### config.mk
export PLATFORM = asap7
export DESIGN_NAME = hazard_ctrl_unit
export DESIGN_NICKNAME = d
export VERILOG_FILES = /design/src/rtl/hazard_ctrl_unit.sv
export SDC_FILE = /design/constraint.sdc
export NUM_CORES = 1
export LEC_CHECK = 0
export ABC_AREA = 1
export BUFFER_PORTS_ARGS = -buffer_cell BUFx4_ASAP7_75t_R
export CAP_MARGIN = 20
export CORE_UTILIZATION = 52
export CORNER = BC
export DETAILED_ROUTE_END_ITERATION = 16
export PLACE_DENSITY = 0.9
export SLEW_MARGIN = 10
export SYNTH_ARGS = -nofsm -noshare
export SYNTH_HDL_FRONTEND = slang
export SYNTH_SLANG_ARGS = --single-unit
### constraint.sdc
# times in ps, capacitances in fF
create_clock -name clk -period 225 [get_ports clk]
set_clock_uncertainty 5 [all_clocks]
set_input_delay 45 -clock clk [delete_from_list [all_inputs] [get_ports clk]]
set_output_delay 45 -clock clk [all_outputs]
set_load 0.5 [all_outputs]
### src/rtl/hazard_ctrl_unit.sv
// Pipeline sequencing and hazard controller for the 5-stage core: stage enables/flushes,
// EX operand forwarding selects and saturating performance counters.
module hazard_ctrl_unit #(
  parameter int unsigned REG_AW   = 5,
  parameter int unsigned LOAD_LAT = 1,
  parameter int unsigned CNT_W    = 32
) (
  input  logic              clk,
  input  logic              reset,
  input  logic [REG_AW-1:0] id_rs,
  input  logic [REG_AW-1:0] id_rt,
  input  logic              id_uses_rs,
  input  logic              id_uses_rt,
  input  logic              id_jump,
  input  logic [REG_AW-1:0] ex_rs,
  input  logic [REG_AW-1:0] ex_rt,
  input  logic              ex_mem_read,
  input  logic [REG_AW-1:0] ex_dest,
  input  logic              ex_branch_taken,
  input  logic              mem_reg_write,
  input  logic [REG_AW-1:0] mem_dest,
  input  logic              wb_reg_write,
  input  logic [REG_AW-1:0] wb_dest,
  input  logic              mem_busy,
  input  logic              cnt_clear,
  output logic              pc_enable,
  output logic              if_id_enable,
  output logic              id_ex_enable,
  output logic              ex_mem_enable,
  output logic              mem_wb_enable,
  output logic              if_id_flush,
  output logic              id_ex_flush,
  output logic [1:0]        fwd_a,
  output logic [1:0]        fwd_b,
  output logic [1:0]        busy_state,
  output logic [CNT_W-1:0]  cycle_cnt,
  output logic [CNT_W-1:0]  stall_cnt,
  output logic [CNT_W-1:0]  flush_cnt
);

  localparam int unsigned SC_W = 4;

  typedef enum logic [1:0] {
    ST_RUN        = 2'b00,
    ST_LOAD_STALL = 2'b01,
    ST_MEM_WAIT   = 2'b10
  } state_e;

  state_e            state_q, state_d;
  state_e            saved_q, saved_d;
  state_e            eff_state;
  logic [SC_W-1:0]   stall_q, stall_d;
  logic [CNT_W-1:0]  cycle_q, cycle_d;
  logic [CNT_W-1:0]  stl_q, stl_d;
  logic [CNT_W-1:0]  fls_q, fls_d;
  logic              load_use;

  always_comb begin
    load_use = ex_mem_read && (ex_dest != '0) &&
               ((id_uses_rs && (id_rs == ex_dest)) || (id_uses_rt && (id_rt == ex_dest)));
  end

  // EX/MEM result wins over MEM/WB; register 0 is never forwarded
  always_comb begin
    fwd_a = 2'b00;
    fwd_b = 2'b00;
    if (!reset) begin
      if (mem_reg_write && (mem_dest != '0) && (mem_dest == ex_rs)) fwd_a = 2'b10;
      else if (wb_reg_write && (wb_dest != '0) && (wb_dest == ex_rs)) fwd_a = 2'b01;
      if (mem_reg_write && (mem_dest != '0) && (mem_dest == ex_rt)) fwd_b = 2'b10;
      else if (wb_reg_write && (wb_dest != '0) && (wb_dest == ex_rt)) fwd_b = 2'b01;
    end
  end

  // Sequencing: MEM_WAIT resumes whatever state was interrupted, so decode against that
  always_comb begin
    state_d       = state_q;
    saved_d       = saved_q;
    stall_d       = stall_q;
    pc_enable     = 1'b1;
    if_id_enable  = 1'b1;
    id_ex_enable  = 1'b1;
    ex_mem_enable = 1'b1;
    mem_wb_enable = 1'b1;
    if_id_flush   = 1'b0;
    id_ex_flush   = 1'b0;
    eff_state     = (state_q == ST_MEM_WAIT) ? saved_q : state_q;

    if (reset) begin
      pc_enable     = 1'b0;
      if_id_enable  = 1'b0;
      id_ex_enable  = 1'b0;
      ex_mem_enable = 1'b0;
      mem_wb_enable = 1'b0;
      if_id_flush   = 1'b1;
      id_ex_flush   = 1'b1;
      state_d       = ST_RUN;
      saved_d       = ST_RUN;
      stall_d       = '0;
    end else if (mem_busy) begin
      pc_enable     = 1'b0;
      if_id_enable  = 1'b0;
      id_ex_enable  = 1'b0;
      ex_mem_enable = 1'b0;
      mem_wb_enable = 1'b0;
      state_d       = ST_MEM_WAIT;
      if (state_q != ST_MEM_WAIT) saved_d = state_q;
    end else if (ex_branch_taken) begin
      if_id_flush = 1'b1;
      id_ex_flush = 1'b1;
      state_d     = ST_RUN;
      stall_d     = '0;
    end else if ((eff_state == ST_LOAD_STALL) || load_use) begin
      pc_enable    = 1'b0;
      if_id_enable = 1'b0;
      id_ex_flush  = 1'b1;
      if (eff_state == ST_LOAD_STALL) begin
        stall_d = stall_q - SC_W'(1);
        state_d = (stall_q == SC_W'(1)) ? ST_RUN : ST_LOAD_STALL;
      end else if (LOAD_LAT > 1) begin
        stall_d = SC_W'(LOAD_LAT - 1);
        state_d = ST_LOAD_STALL;
      end else begin
        state_d = ST_RUN;
      end
    end else if (id_jump) begin
      if_id_flush = 1'b1;
      state_d     = ST_RUN;
    end else begin
      state_d = ST_RUN;
    end
  end

  // Saturating counters; clear beats increment
  always_comb begin
    cycle_d = cycle_q;
    stl_d   = stl_q;
    fls_d   = fls_q;
    if (reset || cnt_clear) begin
      cycle_d = '0;
      stl_d   = '0;
      fls_d   = '0;
    end else begin
      if (cycle_q != '1) cycle_d = cycle_q + CNT_W'(1);
      if (!pc_enable && (stl_q != '1)) stl_d = stl_q + CNT_W'(1);
      if (if_id_flush && (fls_q != '1)) fls_d = fls_q + CNT_W'(1);
    end
  end

  always_ff @(posedge clk) begin
    state_q <= state_d;
    saved_q <= saved_d;
    stall_q <= stall_d;
    cycle_q <= cycle_d;
    stl_q   <= stl_d;
    fls_q   <= fls_d;
  end

  assign busy_state = state_q;
  assign cycle_cnt  = cycle_q;
  assign stall_cnt  = stl_q;
  assign flush_cnt  = fls_q;

endmodule

=== After elaboration in Yosys (flattened, before gate mapping) ===
Index checks and enable logic that the tools add are counted.

* Output and inout bits: 109
* Flip-flop bits (word level): 104
* Input port bits: 46
* Logic and storage cells: 81

* Muxes and demuxes: 30
* Reduce and logical (&&, ||, !) cells: 24
* Add/sub/neg operators: 4
* Bitwise operators: 3
* Equality and inequality tests: 13

{| class="wikitable"
|+ Operator list
! cell !! count
|-
| 32-bit by 1-bit adder with 32-bit output (second input constant) || 3
|-
| 32-bit != test (second input constant) || 3
|-
| 5-bit == test || 6
|-
| 1-bit two-way mux || 19
|-
| 2-bit two-way mux || 8
|-
| 5-bit nonzero test || 3
|-
| 1-bit logical AND || 12
|-
| 4-bit two-way mux || 3
|-
| 5-bit OR reduction || 1
|-
| 4-bit by 1-bit == test with 1-bit output (second input constant) || 1
|-
| 2-bit nonzero test || 2
|-
| 4-bit by 1-bit subtractor with 4-bit output (second input constant) || 1
|-
| 1-bit logical OR || 3
|-
| 1-bit NOT || 3
|-
| 3-bit AND reduction || 1
|-
| 2-bit by 1-bit == test with 1-bit output (second input constant) || 1
|-
| 2-bit == test (second input constant) || 1
|-
| 2-bit != test (second input constant) || 1
|-
| 2-bit AND reduction || 1
|-
| 1-bit logical NOT || 1
|}

=== Longest topological paths before layout ===
* Depth in word-level cells: 11
* Depth in mapped cells: 12
* Gate-level depth less buffers: 11

=== Worst setup path after synthesis ===
No wires, ideal clock.

* Path kind: register -> register
* From: register cycle_q[0], in the netlist cycle_cnt[0]
* To: register cycle_q[3], in the netlist cycle_cnt[3]
* Setup time: 15.1 ps
* Data arrival time: 217.1 ps
* Data required time: 204.9 ps
* Clock period less this slack: 237.1 ps
* Path buffers: 2
* Path slack: -12.1 ps
* Cell stages (with the launch flop): 12
* Cells stage by stage: DFFHQNx1 NOR2x2 AND2x2 AND3x4 NAND2x1 INVx2 AND3x1 BUFx6f NAND3x2 INVx6 BUFx6f OA21x2

* Word-level cells in the longest chain between the ends: 1
* Elaborated cells between the ends (all ways): 2
* Those cells by class: add/sub: 1; eq/ne: 1

{| class="wikitable"
|+ RTL lines
! what !! line !! source
|-
| start: declaration || 53 || <nowiki>logic [CNT_W-1:0] cycle_q, cycle_d;</nowiki>
|-
| start signal: assignment || 154 || <nowiki>cycle_q <= cycle_d;</nowiki>
|-
| 32-bit by 1-bit adder with 32-bit output or 32-bit != test (tied branches) || 144 || <nowiki>if (cycle_q != '1) cycle_d = cycle_q + CNT_W'(1);</nowiki>
|}

Parallel ways exist; a longest one is shown, timed or not.
A chain may end at the register's enable or synchronous reset.

=== Worst setup path in the final report ===
* From: register state_q[0], in the netlist busy_state[0]
* To: output port if_id_flush

* Word-level cells in the longest chain between the ends: 8

{| class="wikitable"
|+ RTL lines
! what !! line !! source
|-
| start: declaration || 49 || <nowiki>state_e state_q, state_d;</nowiki>
|-
| start signal: assignment || 151 || <nowiki>state_q <= state_d;</nowiki>
|-
| 2-bit == test || 87 || <nowiki>eff_state = (state_q == ST_MEM_WAIT) ? saved_q : state_q;</nowiki>
|-
| 2-bit two-way mux (*) || 87 ||
|-
| 2-bit by 1-bit == test with 1-bit output (*) || 113 || <nowiki>end else if ((eff_state == ST_LOAD_STALL) || load_use) begin</nowiki>
|-
| 1-bit logical OR (*) || 113 ||
|-
| 1-bit two-way mux (*) || 113 ||
|-
| 1-bit two-way mux (*) || 108 || <nowiki>end else if (ex_branch_taken) begin</nowiki>
|-
| 1-bit two-way mux (*) || 100 || <nowiki>end else if (mem_busy) begin</nowiki>
|-
| 1-bit two-way mux (*) || 89 || <nowiki>if (reset) begin</nowiki>
|-
| end: declaration || 31 || <nowiki>output logic if_id_flush,</nowiki>
|}

Every way passes the cells marked *; elsewhere a longest branch is shown, timed or not.

==> key figures <==
Floorplanning
  • Core area: approximately 190 um^2
  • Die extent in x: between 15 and 20 um
  • IO Count: between 150 and 200
  • DIE AREA: around 260 um^2
  • Row count: 51
  • Initial Util: 0.536
  • Chip height: 16.1 um

GRT
  • Largest net degree at the start of global routing: 41
  • Number of global-route vias before repair: 7402
  • Layer with the highest usage: M2
  • GR Util M2: 0.203
  • Total grt overflow: 0
  • Routing usage on M4: 0.0399
  • Total GRT Usage: 0.0951
  • First-pass GRT wire length: around 3300 um
  • GRT M3 Usage: 0.197

Clocking
  • CTS Buf Count: 9
  • # clock sinks: approximately 100
  • Maximum buffer depth of the clock tree: 2
  • H-Tree Depth: 3
  • CTS Root Cell: BUFx4
  • Cts hold-fix bufs: 0
  • Worst skew pair latency: 53 ps
  • CTS tree: done
  • CTS clk-pin slew, worst paths: between 20 and 25 ps

Power and ir drop
  • Reg power frac: 0.505
  • Leak: a little over 100 nW
  • Peak supply drop: ~0.0042 V
  • Pwr dens: between 10000 and 15000 nW/um^2
  • Switch share: 0.266
  • Int Pwr: between 1 and 1.5 mW
  • Logic pwr share: 0.162
  • Net Sw Power: ~0.37 mW
  • Power share of the clock group: 0.333
  • Pwr Total: 1.39 mW

Critical path
  • Crit-path most repeated cell: INVx2
  • CP Cell Sequence: INVx1 -> OR4x1 -> OA21x2 -> INVx2 -> OAI21x1 -> AOI21x1 -> INVx2 -> BUFx6f
  • CP Data Arrival Time: roughly 200 ps
  • Max incr delay on CP: approximately 42 ps
  • Worst setup EP type: output pin
  • Setup CP Type: flop to output pin
  • Critical path startpoint category: flop
  • Max FO, Critical Path: 4
  • CP required: between 150 and 200 ps
  • Slowest CP cell: DFFHQNx1

Yosys
  • Top cells by count, synth: 132 x NAND2x1, 108 x INVx1, 104 x DFFHQNx1
  • Syn Std Cell Area: between 100 and 150 um^2
  • Largest cells by area after synthesis: DFFHQNx1 29%, XOR2x2 14%, NAND2x1 11%, AOI21x1 8.1%, NOR2x1 5.7%
  • Synth top area share: 0.293
  • Warnings from Yosys: 1
  • Most common cell in the netlist: NAND2x1
  • Synth Instances: about 840
  • Post-Syn Nets: approximately 900
  • Async SR Flop Fraction: 0
  • Yosys top cell by area: DFFHQNx1
  • Register bit total from synthesis: roughly 100
  • Synth cell types: 36
  • Top FF cell, synth: DFFHQNx1
  • Syn avg cell area: between 0.1 and 0.15 um^2
  • Seq/Total Area, Yosys: 0.293

Final layout
  • Fill count: between 800 and 900
  • Area delta synth->final: 31.9%
  • Share of cells above drive strength 1: 0.499
  • Diodes inserted: 0
  • Multi-input logic area: 68.1 um^2
  • Final layout net count: approximately 1.1k
  • Sequential cell area: between 30 and 40 um^2
  • Final instance area: roughly 140 um^2

Drt
  • Drc violations: 0
  • Total number of vias: approximately 7.7k
  • Iter 0 DRT Violations: a little under 100
  • Antenna-violating nets left: 0
  • Routed wire length: ~2100 um
  • Vias/cell: 6.45
  • Detailed-router iteration count before antenna repair: 4
  • WL per Instance: approximately 1.8 um

Place
  • Area post-placement: about 130 um^2
  • Pre-CTS WS: -24.6 ps
  • Number of port buffers: between 150 and 200
  • Placer Congestion: approximately 0.55
  • Final HPWL DP: 1620 um

Job
  • Max Cap Violations: 0

Timing
  • Min Clock Period, post-route: approximately 250 ps
  • Fin. Hold Viols: 0
  • Worst-margin pin slew: 109 ps
  • Fmax: about 4.0 GHz
  • Final worst-path cycle share: 1.12
  • Final setup fails: 54
  • Max-slew violations: 0
  • Worst setup margin: -27.7 ps
  • Slew HR: 0.659
  • RSZ-0062 raised after global routing: true

Outcome
  • Failing checks: setup timing
  • Status: complete, but fails checks

Worst hold path
  • Worst hold path type: input pin to flop
==> registers in the layout, indices dropped and copies added (netlist names) <==
name and flops:
saved_q 2, stall_cnt 32, cycle_cnt 32, flush_cnt 32, busy_state 2, stall_q 4
==> area by class of cell <==
| cell class | count | share of cell area |
|---|---|---|
| Multi-Input combinational cell | 574 | 0.499 |
| Sequential cell | 104 | 0.222 |
| Timing Repair Buffer | 264 | 0.198 |
| Inverter | 130 | 0.0447 |
| Tap cell | 102 | 0.0218 |
| Clock buffer | 12 | 0.0122 |
| Clock inverter | 4 | 0.00288 |
==> path summary, 6_finish.rpt <==
| check | startpoint | to | slack [ps] | depth (start not counted) |
|---|---|---|---|---|
| worst max register to register | busy_state[0] | stall_cnt[29] | -14 | 12 |
| worst min register to register | cycle_cnt[31] | cycle_cnt[31] | 33 | 1 |
| worst max-delay path | busy_state[0] | if_id_flush | -28 | 8 |
| worst min-delay path | reset | stall_q[3] | 6 | 2 |
==> cell families after synthesis <==
kind of cell              count (synthesis)  share of synthesized area
AOI/OAI and AO/OA                       161                      0.174
and+or+nand+nor                         310                      0.286
xor gates and xnor gates                103                      0.159
buffers and inverters                   161                     0.0875
DFF                                     104                      0.293
==> through the flow <==
step	hold slack [ps]	utilization	setup TNS (ps)	instances
finish	6.37	0.707	-375	1190
global route	4.73	0.707	-915	1190
CTS	5.08	0.683	-104	1168
detailed placement	31.4	0.668	-1281	1145
global placement	31.6	0.668	-1157	1145
floorplan	30.3	-	-385	839
==> power groups by stage <==
| stage | logic [mW] | clock network (mW) | registers, mW |
|---|---|---|---|
| 2_1_floorplan | 0.132 | 0 | 0.730 |
| 3_3_place_gp | 0.195 | 0 | 0.729 |
| 3_5_place_dp | 0.197 | 0 | 0.729 |
| 4_1_cts | 0.203 | 0.464 | 0.700 |
| 5_1_grt | 0.232 | 0.481 | 0.701 |
| 6_report | 0.224 | 0.461 | 0.701 |
==> what timing repair did <==
| action | CTS | global route |
|---|---|---|
| gates cloned | 2 | 7 |
| gates resized for setup | 15 | 53 |
| hold endpoints to repair | 0 | 0 |
| endpoints found under the setup margin | 27 | 66 |
| pin swaps | 6 | 53 |
| setup buffers | 5 | 16 |
==> layer usage <==
| metal | part of all wire | routed length [um] |
|---|---|---|
| M3 | 0.50 | 1060 |
| M7 | 0 | 0 |
| M2 | 0.36 | 762 |
| M4 | 0.10 | 215 |
| M5 | 0.029 | 60 |
| M6 | 0 | 0 |
==> layout by cell type (no fill, tap or decap), types with 3 or more instances in the layout <==
master,count
AND2x2,16
AND2x4,4
AND3x1,43
AND4x1,8
AND5x1,4
AO21x1,9
AOI21x1,72
BUFx3,84
BUFx4,159
BUFx4f,4
BUFx6f,23
DFFHQNx1,103
INVx1,105
INVx2,24
NAND2x1,70
NAND2x2,64
NAND3x1,7
NOR2x1,66
NOR2x2,5
NOR3x1,4
OA21x2,34
OAI21x1,41
OR4x1,5
OR5x1,3
XNOR2x2,14
XOR2x2,89
==> worst max-delay path, delay by kind of cell (launching register included) <==
kind	cells	cell delay, ps
simple gates	1	23
buf+inv	4	41
compound gates	3	44
flops	1	42
(Power assumes the default switching activity.)
